===== src/rtl/dmem_arbiter_if.sv =====
// Requester, status and memory-side signals of the two-port data-memory arbiter.
// master = requesters plus the memory model, slave = the arbiter itself.
interface dmem_arbiter_if #(
  parameter int ADDR_W = 16,
  parameter int DATA_W = 16
);
  logic              req0;
  logic              req1;
  logic              we0;
  logic              we1;
  logic [ADDR_W-1:0] addr0;
  logic [ADDR_W-1:0] addr1;
  logic [DATA_W-1:0] wdata0;
  logic [DATA_W-1:0] wdata1;
  logic              ack0;
  logic              ack1;
  logic [DATA_W-1:0] rdata0;
  logic [DATA_W-1:0] rdata1;
  logic              err;
  logic              busy;
  logic              grant_id;
  logic [ADDR_W-1:0] mem_address;
  logic [DATA_W-1:0] mem_datain;
  logic              mem_memread;
  logic              mem_memwrite;
  logic [DATA_W-1:0] mem_dataout;

  modport master (
    output req0, req1, we0, we1, addr0, addr1, wdata0, wdata1, mem_dataout,
    input  ack0, ack1, rdata0, rdata1, err, busy, grant_id,
    input  mem_address, mem_datain, mem_memread, mem_memwrite
  );

  modport slave (
    input  req0, req1, we0, we1, addr0, addr1, wdata0, wdata1, mem_dataout,
    output ack0, ack1, rdata0, rdata1, err, busy, grant_id,
    output mem_address, mem_datain, mem_memread, mem_memwrite
  );
endinterface


===== src/rtl/dmem_arbiter.sv =====
// Two-port round-robin arbiter and single-access sequencer for the word data memory.
// IDLE -> ACCESS (one strobe cycle) -> DONE (one ack cycle) -> IDLE; all outputs registered.
module dmem_arbiter #(
  parameter int ADDR_W    = 16,
  parameter int DATA_W    = 16,
  parameter int MEM_DEPTH = 256
) (
  input  logic          clk,
  input  logic          reset,
  dmem_arbiter_if.slave bus
);

  typedef enum logic [1:0] {
    ST_IDLE   = 2'd0,
    ST_ACCESS = 2'd1,
    ST_DONE   = 2'd2
  } state_t;

  localparam logic [ADDR_W:0] DEPTH_L = MEM_DEPTH[ADDR_W:0];

  state_t            state_r;
  logic              last_grant_r;
  logic              we_r;
  logic              in_range_r;
  logic              ack0_r;
  logic              ack1_r;
  logic [DATA_W-1:0] rdata0_r;
  logic [DATA_W-1:0] rdata1_r;
  logic              err_r;
  logic              busy_r;
  logic              grant_id_r;
  logic [ADDR_W-1:0] mem_address_r;
  logic [DATA_W-1:0] mem_datain_r;
  logic              mem_memread_r;
  logic              mem_memwrite_r;

  logic              any_req_s;
  logic              grant_s;
  logic              sel_we_s;
  logic [ADDR_W-1:0] sel_addr_s;
  logic [DATA_W-1:0] sel_wdata_s;
  logic              in_range_s;

  // Winner selection: sole requester, or on a tie the port that did not win last time.
  always_comb begin
    any_req_s   = bus.req0 | bus.req1;
    grant_s     = 1'b0;
    sel_we_s    = 1'b0;
    sel_addr_s  = '0;
    sel_wdata_s = '0;
    if (bus.req0 && bus.req1) begin
      grant_s = ~last_grant_r;
    end else if (bus.req1) begin
      grant_s = 1'b1;
    end else begin
      grant_s = 1'b0;
    end
    if (grant_s) begin
      sel_we_s    = bus.we1;
      sel_addr_s  = bus.addr1;
      sel_wdata_s = bus.wdata1;
    end else begin
      sel_we_s    = bus.we0;
      sel_addr_s  = bus.addr0;
      sel_wdata_s = bus.wdata0;
    end
    in_range_s = ({1'b0, sel_addr_s} < DEPTH_L);
  end

  // Sequencer FSM with all outputs registered; strobes are set on the grant edge.
  always_ff @(posedge clk or posedge reset) begin
    if (reset) begin
      state_r        <= ST_IDLE;
      last_grant_r   <= 1'b1;
      we_r           <= 1'b0;
      in_range_r     <= 1'b0;
      ack0_r         <= 1'b0;
      ack1_r         <= 1'b0;
      rdata0_r       <= '0;
      rdata1_r       <= '0;
      err_r          <= 1'b0;
      busy_r         <= 1'b0;
      grant_id_r     <= 1'b0;
      mem_address_r  <= '0;
      mem_datain_r   <= '0;
      mem_memread_r  <= 1'b0;
      mem_memwrite_r <= 1'b0;
    end else begin
      case (state_r)
        ST_IDLE: begin
          if (any_req_s) begin
            state_r        <= ST_ACCESS;
            grant_id_r     <= grant_s;
            last_grant_r   <= grant_s;
            we_r           <= sel_we_s;
            in_range_r     <= in_range_s;
            mem_address_r  <= sel_addr_s;
            mem_datain_r   <= sel_wdata_s;
            mem_memread_r  <= in_range_s & ~sel_we_s;
            mem_memwrite_r <= in_range_s & sel_we_s;
            busy_r         <= 1'b1;
          end else begin
            state_r <= ST_IDLE;
          end
        end
        ST_ACCESS: begin
          state_r        <= ST_DONE;
          mem_memread_r  <= 1'b0;
          mem_memwrite_r <= 1'b0;
          err_r          <= ~in_range_r;
          if (grant_id_r) begin
            ack1_r <= 1'b1;
          end else begin
            ack0_r <= 1'b1;
          end
          // Out-of-range accesses of either kind report zero data.
          if (!in_range_r || !we_r) begin
            if (grant_id_r) begin
              rdata1_r <= in_range_r ? bus.mem_dataout : '0;
            end else begin
              rdata0_r <= in_range_r ? bus.mem_dataout : '0;
            end
          end
        end
        ST_DONE: begin
          state_r <= ST_IDLE;
          ack0_r  <= 1'b0;
          ack1_r  <= 1'b0;
          err_r   <= 1'b0;
          busy_r  <= 1'b0;
        end
        default: begin
          state_r        <= ST_IDLE;
          ack0_r         <= 1'b0;
          ack1_r         <= 1'b0;
          err_r          <= 1'b0;
          busy_r         <= 1'b0;
          mem_memread_r  <= 1'b0;
          mem_memwrite_r <= 1'b0;
        end
      endcase
    end
  end

  assign bus.ack0         = ack0_r;
  assign bus.ack1         = ack1_r;
  assign bus.rdata0       = rdata0_r;
  assign bus.rdata1       = rdata1_r;
  assign bus.err          = err_r;
  assign bus.busy         = busy_r;
  assign bus.grant_id     = grant_id_r;
  assign bus.mem_address  = mem_address_r;
  assign bus.mem_datain   = mem_datain_r;
  assign bus.mem_memread  = mem_memread_r;
  assign bus.mem_memwrite = mem_memwrite_r;

endmodule


===== src/flat_wrapper.sv =====
// flat-port wrapper written by rule: the top's interface ports become plain ports
module dmem_arbiter_flat 
#(
  parameter int ADDR_W    = 16,
  parameter int DATA_W    = 16,
  parameter int MEM_DEPTH = 256
)
  (clk, reset, bus_req0, bus_req1, bus_we0, bus_we1, bus_addr0, bus_addr1, bus_wdata0, bus_wdata1, bus_mem_dataout, bus_ack0, bus_ack1, bus_rdata0, bus_rdata1, bus_err, bus_busy, bus_grant_id, bus_mem_address, bus_mem_datain, bus_mem_memread, bus_mem_memwrite);
  dmem_arbiter_if #(.ADDR_W(ADDR_W), .DATA_W(DATA_W)) bus_i ();
  input  logic clk;
  input  logic reset;
  input wire logic [$bits(bus_i.req0)-1:0] bus_req0;
  input wire logic [$bits(bus_i.req1)-1:0] bus_req1;
  input wire logic [$bits(bus_i.we0)-1:0] bus_we0;
  input wire logic [$bits(bus_i.we1)-1:0] bus_we1;
  input wire logic [$bits(bus_i.addr0)-1:0] bus_addr0;
  input wire logic [$bits(bus_i.addr1)-1:0] bus_addr1;
  input wire logic [$bits(bus_i.wdata0)-1:0] bus_wdata0;
  input wire logic [$bits(bus_i.wdata1)-1:0] bus_wdata1;
  input wire logic [$bits(bus_i.mem_dataout)-1:0] bus_mem_dataout;
  output wire logic [$bits(bus_i.ack0)-1:0] bus_ack0;
  output wire logic [$bits(bus_i.ack1)-1:0] bus_ack1;
  output wire logic [$bits(bus_i.rdata0)-1:0] bus_rdata0;
  output wire logic [$bits(bus_i.rdata1)-1:0] bus_rdata1;
  output wire logic [$bits(bus_i.err)-1:0] bus_err;
  output wire logic [$bits(bus_i.busy)-1:0] bus_busy;
  output wire logic [$bits(bus_i.grant_id)-1:0] bus_grant_id;
  output wire logic [$bits(bus_i.mem_address)-1:0] bus_mem_address;
  output wire logic [$bits(bus_i.mem_datain)-1:0] bus_mem_datain;
  output wire logic [$bits(bus_i.mem_memread)-1:0] bus_mem_memread;
  output wire logic [$bits(bus_i.mem_memwrite)-1:0] bus_mem_memwrite;
  assign bus_i.req0 = bus_req0;
  assign bus_i.req1 = bus_req1;
  assign bus_i.we0 = bus_we0;
  assign bus_i.we1 = bus_we1;
  assign bus_i.addr0 = bus_addr0;
  assign bus_i.addr1 = bus_addr1;
  assign bus_i.wdata0 = bus_wdata0;
  assign bus_i.wdata1 = bus_wdata1;
  assign bus_i.mem_dataout = bus_mem_dataout;
  assign bus_ack0 = bus_i.ack0;
  assign bus_ack1 = bus_i.ack1;
  assign bus_rdata0 = bus_i.rdata0;
  assign bus_rdata1 = bus_i.rdata1;
  assign bus_err = bus_i.err;
  assign bus_busy = bus_i.busy;
  assign bus_grant_id = bus_i.grant_id;
  assign bus_mem_address = bus_i.mem_address;
  assign bus_mem_datain = bus_i.mem_datain;
  assign bus_mem_memread = bus_i.mem_memread;
  assign bus_mem_memwrite = bus_i.mem_memwrite;
  dmem_arbiter #(.ADDR_W(ADDR_W), .DATA_W(DATA_W), .MEM_DEPTH(MEM_DEPTH)) u_core (.clk(clk), .reset(reset), .bus(bus_i));
endmodule

===== config.mk =====
export PLATFORM = ihp-sg13g2
export DESIGN_NAME = dmem_arbiter_flat
export DESIGN_NICKNAME = d
export VERILOG_FILES = /design/src/rtl/dmem_arbiter_if.sv /design/src/rtl/dmem_arbiter.sv /design/src/flat_wrapper.sv
export SDC_FILE = /design/constraint.sdc
export NUM_CORES = 1
export LEC_CHECK = 0
export ABC_AREA = 1
export ABC_CLOCK_PERIOD_IN_PS = 1950
export BUFFER_PORTS_ARGS = -buffer_cell sg13g2_buf_2
export CAP_MARGIN = 20
export CORE_ASPECT_RATIO = 1.5
export CORE_MARGIN = 20
export CORE_UTILIZATION = 49
export DETAILED_ROUTE_END_ITERATION = 10
export PLACE_DENSITY_LB_ADDON = 0.3
export RECOVER_POWER = 50
export SETUP_SLACK_MARGIN = 0.2
export SLEW_MARGIN = 30
export SYNTH_ARGS = -nofsm -noshare
export SYNTH_HDL_FRONTEND = slang
export SYNTH_SLANG_ARGS = --single-unit

===== constraint.sdc =====
create_clock -name clk -period 1.95 [get_ports clk]
set_input_delay 0 -clock clk [delete_from_list [all_inputs] [get_ports clk]]
set_output_delay 0 -clock clk [all_outputs]
set_load 0.01 [all_outputs]

==> flow_summary_export.csv, run 1 <==
group,metric,value,unit
drt,vias_per_cell,5.790,
synth,synth-simple-area-share,12.88,%
synth,syn_area,0.006060,mm²
sta,clock-skew-final,6.529,ps
global_routing,grt_pass1_wl,26.81,mm
sta,drv_fanout,1,
die,rows,35,
min_path,worst_hold_path_type,"in -> reg",
sta,setup_viol,0,
status,violations,"fanout limit",
drt,firstDrtPassIters,5,
synth,ys_seq_area_share,61.45,%
die,core_area,0.01194,mm²
cts,cts_tree,"built",
die,io_pins,157,
global_routing,grt_max_degree,17,
cts,cts_sinks,76,
critical_path,cp-end-kind,"register",
synth,synth.distinct_cells,20,
global_routing,track_usage,10.93,%
layout,nets,723,
drt,routed_wl,18.13,mm
power,leakagePower,258.8,nW
cts,cts_inserted_buffers,17,
layout,diodes,0,
synth,synth_compound_area_share,16.16,%
synth,synthCells,355,
die,tapCellCount,0,
global_routing,grt_pass1_vias,3628,
critical_path,required,2170,ps
placed_design,dpl.hpwl,11.33,mm
placed_design,numPortBuffers,156,
drt,drc,0,
drt,wl_per_cell,28.37,µm
critical_path,path_max_fanout,8,
power,ir_worst_vdd,5.170,mV
layout,syn_to_final_growth,52.54,%
critical_path,critPathArrivalTime,1920,ps
status,status,"finished, violations left",
die,dieHeight,176.2,µm
sta,final-hold-violation-count,0,
cts,cts-root-buf,"buf_4",
sta,fin_crit_sh,87.10,%
critical_path,startpoint_type,"register",
synth,synth_xor_area_share,0,%
synth,yosys-top-cells-area,"dfrbpq_1, o21ai_1, inv_1",
sta,max_freq,0.5888,GHz
global_routing,antenna_found_initial,0,
drt,vias,3700,
sta,finalCriticalPeriod,1698,ps
layout,fillers,453,
layout,layout-drive-gt1-share,18.15,%
synth,synth_top_area_share,61.45,%
cts,clkTransAtPathRegs,30,ps
synth,synth_comb_area_leader,"compound AO/OA/AOI/OAI gates",
power,power.total,5.538,mW
global_routing,overflow,0,
critical_path,rr_worst_depth,9,
sta,rsz0062_at_grt,"false",
placed_design,gp_congestion,0.6086,
power,p_per_area,599.1,mW/mm²
min_path,hold_depth,5,
synth,synthMuxAreaShare,0,%
sta,worstMarginPinSlew,229.0,ps
die,die_area,0.02305,mm²
die,die_w,130.8,µm
synth,synth.avg_cell_area,17.07,µm²
die,start_util,50.76,%
synth,synth_fp_nets,441,
cts,clk_latency,340,ps
critical_path,crit_type,"reg -> reg",
cts,cts_buffer_depth,2,
synth,yosysTopAreaCell,"dfrbpq_1",
synth,ys_seq_elements,76,
synth,yosysWarnings,1,
sta,slew_headroom,90.87,%
drt,ant_nets,0,
job,max-cap-violations,0,
cts,cts_htree_levels,4,
sta,report.final.slew_viol_count,0,
sta,fin_tns_setup,0,ps
drt,drtIter0Drc,267,
worst max-delay path: stages (launching register included):
cell and delay [ps]:
dfrbpq_1 210, nor2_1 90, inv_1 80, nor2_1 140, buf_2 150, nand2_2 110, buf_1 150, buf_2 140
o21ai_1 110, dlygate4sd3_1 400
report_power, final:
group	internal (mW)	switching [mW]	total, mW
clock	0.625	0.409	1.03
sequential	2.70	0.172	2.87
combinational	0.834	0.798	1.63
Yosys cell counts:
master / count
nand2_1: 16
nand2_2: 4
buf_8: 3
a21o_1: 3
nand3_1: 37
nor2b_1: 2
nand2b_1: 11
buf_2: 4
a22oi_1: 24
o21ai_1: 63
nor2_1: 11
inv_1: 67
nor2b_2: 1
nor3_1: 1
inv_2: 1
dfrbpq_1: 76
buf_1: 12
inv_4: 1
nor2_2: 6
a21oi_1: 12
final cells by class:
type,instances,area (µm²),share of cell area [%]
Multi-Input combinational cell,191,1749,18.92
Timing Repair Buffer,282,2976,32.19
Clock buffer,17,391.9,4.239
Sequential cell,76,3723,40.27
Inverter,69,382.8,4.141
Clock inverter,4,21.77,0.2355
logic make-up (layout without fill, tap and decap cells):
kind of cell / count (synthesis) / after routing
flops: 76 / 76
simple gates: 89 / 89
compound gates: 102 / 102
buf+inv: 88 / 372
metal layers:
layer	vias to the layer above	GRT usage [%]	part of all wire [%]	wire length, µm
Metal4	2	0.9309	6.8	1224
Metal3	188	13.95	37	6707
Metal1	1794	-	-	-
Metal5	-	0	0.022	4
Metal2	1716	31.40	56	10190
through the flow:
step | cell area (µm²) | setup slack [ps] | hold slack (ps) | utilization [%] | instances
finish | 9244 | 251.6 | 45.88 | 77.43 | 639
global route | 9244 | 121.4 | 65.82 | 77.43 | 639
CTS | 9341 | 205.9 | 6.924 | 78.24 | 636
detailed placement | 7571 | 588.5 | 180.9 | 63.42 | 532
global placement | 7571 | 671.7 | 176.8 | 63.42 | 532
floorplan | 6060 | 421.0 | 105.5 | - | 355
state kept, by name, indices dropped and copies added, names as in the netlist:
register	flops
u_core.bus.mem_datain	16
u_core.bus.mem_memwrite	1
u_core.bus.busy	1
u_core.bus.err	1
u_core.we_r	1
u_core.bus.ack0	1
u_core.in_range_r	1
u_core.last_grant_r	1
u_core.bus.grant_id	1
u_core.state_r	2
u_core.bus.mem_memread	1
u_core.bus.ack1	1
u_core.bus.mem_address	16
u_core.bus.rdata0	16
u_core.bus.rdata1	16
path summary, 6_finish.rpt:
check / endpoint / from / slack (ps)
hold reg to reg: u_core.bus.mem_memwrite$_DFFE_PP0P_ / u_core.bus.mem_memwrite$_DFFE_PP0P_ / 290
min in group asynchronous: u_core.bus.rdata0[6]$_DFFE_PP0P_ / reset / 390
max in group asynchronous: u_core.bus.rdata0[13]$_DFFE_PP0P_ / reset / 1050
setup reg to reg: u_core.bus.mem_datain[6]$_DFFE_PP0P_ / u_core.state_r[1]$_DFF_PP0_ / 250
hold / removal: u_core.in_range_r$_DFFE_PP0P_ / bus_req0 / 50
setup / recovery: u_core.bus.mem_datain[6]$_DFFE_PP0P_ / u_core.state_r[1]$_DFF_PP0_ / 250
layout by cell type, fill, tap and decap left out, drive strengths merged:
| cell | Yosys | final |
|---|---|---|
| a21o | 3 | 3 |
| a21oi | 12 | 12 |
| a22oi | 24 | 24 |
| buf | 19 | 215 |
| dfrbpq | 76 | 76 |
| dlygate4sd3 | 0 | 84 |
| inv | 69 | 73 |
| nand2 | 20 | 20 |
| nand2b | 11 | 11 |
| nand3 | 37 | 37 |
| nor2 | 17 | 17 |
| nor2b | 3 | 3 |
| nor3 | 1 | 1 |
| o21ai | 63 | 63 |
what timing repair did:
action                                 4_1_cts  5_1_grt
setup endpoints to repair                    0       10
endpoints found under the hold margin       67        4
setup buffers                                0        2
hold buffers                                83        1
resized for setup                            0        5
No activity file was read; power rests on OpenSTA's default activity.
==> run 2, diff against run 1 <==
--- a/config.mk
+++ b/config.mk
@@ -10,7 +10,6 @@
 export BUFFER_PORTS_ARGS = -buffer_cell sg13g2_buf_2
 export CAP_MARGIN = 20
 export CORE_ASPECT_RATIO = 1.5
-export CORE_MARGIN = 20
 export CORE_UTILIZATION = 49
 export DETAILED_ROUTE_END_ITERATION = 10
 export PLACE_DENSITY_LB_ADDON = 0.3
==> run 2 against run 1 <==
  * The flow still finishes with violations (fanout limit)
  * Critical endpoint is now u_core.bus.mem_datain[1]$_DFFE_PP0P_
  * Count of clock-buffer cells in the layout did not move
  * Worst setup slack improved by 130 ps
  * Die area is 6.6% lower
  * Utilization down 0.18 points
==> flow_summary_export.csv, run 2 (same netlist as run 1, synthesis figures left out) <==
group,metric,value,unit
sta,max_freq,0.6385,GHz
drt,ant_nets,0,
critical_path,cp-end-kind,"register",
cts,clk_latency,330,ps
die,rows,35,
global_routing,grt_pass1_wl,25.47,mm
sta,clock-skew-final,4.113,ps
power,p_per_area,595.6,mW/mm²
power,pwr-share-clk,18.6,%
power,comb_power_share,29.2,%
critical_path,path_max_fanout,8,
power,p_seq_share,52.2,%
critical_path,cpPeakStageDelay,410,ps
drt,drtIter0Drc,205,
sta,final-hold-violation-count,0,
layout,stdcell_count,636,
global_routing,antenna_found_initial,0,
layout,final_common_cell,"buf_1",
die,core_area,0.01194,mm²
sta,slew_headroom,90.62,%
critical_path,required,2160,ps
critical_path,startpoint_type,"register",
job,max-cap-violations,0,
drt,vias_per_cell,5.560,
sta,drv_fanout,1,
global_routing,grt_pass1_vias,3569,
die,tapCellCount,0,
drt,wl_per_cell,26.59,µm
cts,cts_setup_buffers,0,
cts,cts_inserted_buffers,17,
drt,vias,3536,
min_path,worst_hold_path_type,"in -> reg",
power,switchingPower,1.347,mW
critical_path,crit_chain,"nor2_2 > inv_1 > nor2_2 > inv_2 > buf_2 > buf_2 > a22oi_1 > o21ai_1 > dlygate4sd3_1",
die,dieHeight,171.2,µm
placed_design,place_inst,531,
sta,finalCriticalPeriod,1566,ps
die,start_util,50.76,%
cts,cts_sinks,76,
layout,nets,720,
cts,clkTransAtPathRegs,30,ps
die,die_area,0.02154,mm²
drt,drc,0,
sta,fin_tns_setup,0,ps
critical_path,rr_worst_depth,9,
placed_design,dp_slack,681.3,ps
drt,routed_wl,16.91,mm
sta,setup_viol,0,
sta,rsz0062_at_grt,"false",
placed_design,gp_congestion,0.5742,
layout,diodes,0,
drt,firstDrtPassIters,5,
min_path,hold_depth,6,
cts,cts-root-buf,"buf_4",
sta,timing.final.ws_setup,383.9,ps
placed_design,dpl.hpwl,11.16,mm
cts,cts_htree_levels,4,
layout,syn_to_final_growth,52.19,%
status,violations,"fanout limit",
global_routing,grt_max_degree,17,
power,leakagePower,256.1,nW
global_routing,overflow,0,
critical_path,crit_type,"reg -> reg",
layout,layout-drive-gt1-share,18.40,%
critical_path,slowest_stage,"dlygate4sd3_1",
sta,worstMarginPinSlew,235.2,ps
sta,report.final.slew_viol_count,0,
power,internal_power,4.146,mW
die,io_pins,157,
global_routing,track_usage,10.99,%
status,status,"finished, violations left",
die,die_w,125.8,µm
power,ir_worst_vdd,4.875,mV
critical_path,critPathArrivalTime,1780,ps
cts,cts_tree,"built",
layout,layout_common_cells,"buf_1, buf_2, dlygate4sd3_1",
sta,fin_crit_sh,80.31,%
cts,cts_buffer_depth,2,
power,switching_share,24.52,%
placed_design,numPortBuffers,156,
layout,fillers,480,
==> run 2: cell count changes in the layout (fill, tap and decap cells not counted), sizes merged <==
| cell | change |
|---|---|
| buf | -3 |
==> run 2: path summary, 6_finish.rpt <==
kind	startpoint	end	slack [ps]
min in group asynchronous	reset	u_core.bus.rdata1[12]$_DFFE_PP0P_	390
setup reg to reg	u_core.state_r[1]$_DFF_PP0_	u_core.bus.mem_datain[1]$_DFFE_PP0P_	380
hold reg to reg	u_core.bus.rdata0[11]$_DFFE_PP0P_	u_core.bus.rdata0[11]$_DFFE_PP0P_	300
max in group asynchronous	reset	u_core.bus.mem_datain[10]$_DFFE_PP0P_	910
setup / recovery	u_core.state_r[1]$_DFF_PP0_	u_core.bus.mem_datain[1]$_DFFE_PP0P_	380
hold / removal	bus_we0	u_core.bus.mem_memwrite$_DFFE_PP0P_	40
==> run 2: per-layer routing <==
metal	vias up	wire length (µm)	share of wire (%)	track usage (%)
Metal4	0	840	5.0	0.2677
Metal5	-	0	0	0
Metal3	143	6430	38	14.41
Metal2	1606	9641	57	31.59
Metal1	1787	-	-	-
==> run 2: what timing repair did <==
| item | in CTS | in global routing |
|---|---|---|
| endpoints found under the setup margin | 0 | 1 |
| resized for setup | 0 | 1 |
| hold buffers | 84 | 0 |
| hold endpoints to repair | 67 | 0 |
==> run 2: critical path: cells and delay by family, from the launching register on <==
family	cells	cell delay, ps
AOI/OAI and AO/OA	2	210
buffers and inverters	5	840
DFF	1	220
and+or+nand+nor	2	180
==> run 2: through the flow <==
stage          instance area (µm²)  power (mW)  utilization [%]  hold slack [ps]
2_1_floorplan                 6060       3.501                -            105.5
3_5_place_dp                  7568       4.044            63.39            179.0
3_3_place_gp                  7568       4.000            63.39            175.0
6_report                      9223       5.493            77.25            36.27
4_1_cts                       9353       5.497            78.34            19.16
5_1_grt                       9223       5.741            77.25            39.26
==> run 2: power by group through the flow <==
stage          combinational (mW)  clock, mW  sequential [mW]
5_1_grt                      1.75       1.09             2.90
3_5_place_dp                 1.17          0             2.87
2_1_floorplan               0.576          0             2.93
6_report                     1.61       1.02             2.87
3_3_place_gp                 1.13          0             2.87
4_1_cts                      1.61       1.03             2.86
==> run 2: layout make-up <==
| cell class | count | area (µm²) | share of cell area (%) |
|---|---|---|---|
| timing repair buffer | 279 | 2947 | 31.95 |
| clock inverter | 4 | 21.77 | 0.2361 |
| sequential | 76 | 3723 | 40.37 |
| clock buffer | 17 | 391.9 | 4.249 |
| inverter | 69 | 382.8 | 4.151 |
| multi-input combinational | 191 | 1756 | 19.04 |
==> run 3, diff against run 2 <==
--- a/config.mk
+++ b/config.mk
@@ -6,11 +6,11 @@
 export NUM_CORES = 1
 export LEC_CHECK = 0
 export ABC_AREA = 1
-export ABC_CLOCK_PERIOD_IN_PS = 1950
+export ABC_CLOCK_PERIOD_IN_PS = 1440
 export BUFFER_PORTS_ARGS = -buffer_cell sg13g2_buf_2
 export CAP_MARGIN = 20
 export CORE_ASPECT_RATIO = 1.5
-export CORE_UTILIZATION = 49
+export CORE_UTILIZATION = 44
 export DETAILED_ROUTE_END_ITERATION = 10
 export PLACE_DENSITY_LB_ADDON = 0.3
 export RECOVER_POWER = 50
==> constraint.sdc (replaced) <==
create_clock -name clk -period 1.44 [get_ports clk]
set_input_delay 0 -clock clk [delete_from_list [all_inputs] [get_ports clk]]
set_output_delay 0 -clock clk [all_outputs]
set_load 0.01 [all_outputs]
==> run 3 against run 2 <==
  * The run still ends with fanout limit unresolved
  * Worst hold slack got worse by 5.5 ps
  * Via count increased by 0.17%
  * Register-to-register slack got worse by 97 ps
  * Global-route usage decreased by 1.0 points
  * Combinational power increased by 3%
  * Worst setup slack got worse by 97 ps
  * Critical path type unchanged
  * Largest power group unchanged
==> flow_summary_export.csv, run 3 (same netlist as run 1, synthesis figures left out) <==
group,metric,value,unit
status,status,"finished, violations left",
status,violations,"fanout limit",
drt,wl_per_cell,26.60,µm
placed_design,gp_congestion,0.5636,
sta,rsz0062_at_grt,"false",
drt,drc,0,
sta,setup_viol,0,
drt,ant_nets,0,
min_path,min_from,"bus_we0",
global_routing,grt_pass1_vias,3515,
die,core_area,0.01336,mm²
global_routing,grt_pass1_wl,25.22,mm
layout,syn_to_final_growth,57.43,%
sta,drv_fanout,1,
power,leakagePower,328.1,nW
cts,cts_htree_levels,4,
layout,layout-drive-gt1-share,18.21,%
layout,layout_common_cells,"buf_1, buf_2, dlygate4sd3_1",
layout,diodes,0,
drt,vias_per_cell,5.560,
die,io_pins,157,
global_routing,overflow,0,
die,dieHeight,178.7,µm
sta,clock-skew-final,17.76,ps
min_path,hold_depth,4,
power,ir_worst_vdd,8.440,mV
drt,firstDrtPassIters,4,
die,tapCellCount,0,
critical_path,critPathArrivalTime,1320,ps
critical_path,reg2reg_to,"u_core.bus.rdata1[5]$_DFFE_PP0P_",
die,die_w,130.8,µm
critical_path,reg2reg_setup_slack,290,ps
power,p_per_area,826.2,mW/mm²
cts,clk_latency,300,ps
min_path,worst_hold_path_type,"in -> reg",
die,die_area,0.02338,mm²
critical_path,timing.rr.start,"u_core.state_r[0]$_DFF_PP0_",
global_routing,track_usage,9.947,%
job,max-cap-violations,0,
sta,worstMarginPinSlew,237.2,ps
die,start_util,45.36,%
drt,drtIter0Drc,226,
sta,fin_tns_setup,0,ps
cts,cts_sinks,76,
critical_path,required,1610,ps
cts,cts_inserted_buffers,17,
drt,vias,3542,
cts,cts_setup_buffers,0,
drt,routed_wl,16.94,mm
layout,nets,721,
placed_design,numPortBuffers,156,
layout,final_common_cell,"buf_1",
cts,clkTransAtPathRegs,30,ps
die,rows,37,
cts,cts_tree,"built",
sta,max_freq,0.8674,GHz
sta,fin_crit_sh,80.06,%
layout,final_util,71.41,%
critical_path,rr_worst_depth,6,
critical_path,cp-end-kind,"register",
min_path,worstHoldEndpoint,"u_core.we_r$_DFFE_PP0P_",
cts,cts_buffer_depth,2,
placed_design,dpl.hpwl,11.27,mm
critical_path,crit_type,"reg -> reg",
global_routing,grt_max_degree,17,
critical_path,path_max_fanout,8,
sta,report.final.slew_viol_count,0,
sta,final-hold-violation-count,0,
sta,finalCriticalPeriod,1153,ps
sta,slew_headroom,90.54,%
critical_path,startpoint_type,"register",
global_routing,antenna_found_initial,0,
cts,cts-root-buf,"buf_8",
==> run 3: cell count changes in the layout (fill, tap and decap cells not counted), sizes merged <==
| cell | previous run | this run |
|---|---|---|
| buf | 212 | 218 |
| dlygate4sd3 | 84 | 79 |
==> run 3: worst max-delay path: stages (launching register included) <==
cell and delay [ps]:
dfrbpq_1 210, nor2b_1 170, nand2_1 120, nor2_2 170, buf_1 200, nand3_1 110
o21ai_1 60
==> run 3: power breakdown <==
part	switching, mW	internal (mW)
clock network	0.678	1.67
registers	0.216	3.66
logic	0.970	0.690
total	1.86	6.02
==> run 3: how the worst max path moves through the flow <==
stage	startpoint	to	slack, ps
floorplan	u_core.last_grant_r$_DFFE_PP1P_	u_core.in_range_r$_DFFE_PP0P_	500
global placement	u_core.state_r[1]$_DFF_PP0_	u_core.bus.mem_address[8]$_DFFE_PP0P_	380
detailed placement	u_core.last_grant_r$_DFFE_PP1P_	u_core.bus.mem_memread$_DFFE_PP0P_	320
CTS	u_core.last_grant_r$_DFFE_PP1P_	u_core.bus.mem_memread$_DFFE_PP0P_	320
global route	u_core.state_r[0]$_DFF_PP0_	u_core.bus.rdata1[5]$_DFFE_PP0P_	180
finish	u_core.state_r[0]$_DFF_PP0_	u_core.bus.rdata1[5]$_DFFE_PP0P_	290
==> run 3: metrics by stage <==
stage	std cells	area (µm²)	hold slack, ps	worst slack (ps)	power (mW)
2_1_floorplan	355	6062	105.5	498.6	4.734
3_3_place_gp	537	7611	175.0	376.2	5.445
3_5_place_dp	537	7611	180.7	317.9	5.487
4_1_cts	637	9673	11.10	322.5	7.972
5_1_grt	637	9540	36.55	175.8	8.210
6_report	637	9540	30.76	287.1	7.882
==> run 3: area by class of cell <==
type / count / area (µm²)
fillers: 597 / 3819
flip-flops and latches: 76 / 3723
repair buffers: 280 / 2907
multi-input cells: 191 / 1756
clock buffers: 17 / 749.3
inverters: 69 / 382.8
clock inverters: 4 / 21.77
==> run 3: what timing repair did <==
item                                   CTS  global route
resized for setup                        0             2
hold buffers                            79             0
endpoints found under the hold margin   67             0
setup endpoints to repair                0             4
==> run 3: routing by layer <==
metal	GRT usage, %	routed length (µm)
Metal2	28.96	9712
Metal3	12.66	6289
Metal4	0.7032	937
Metal5	0	3
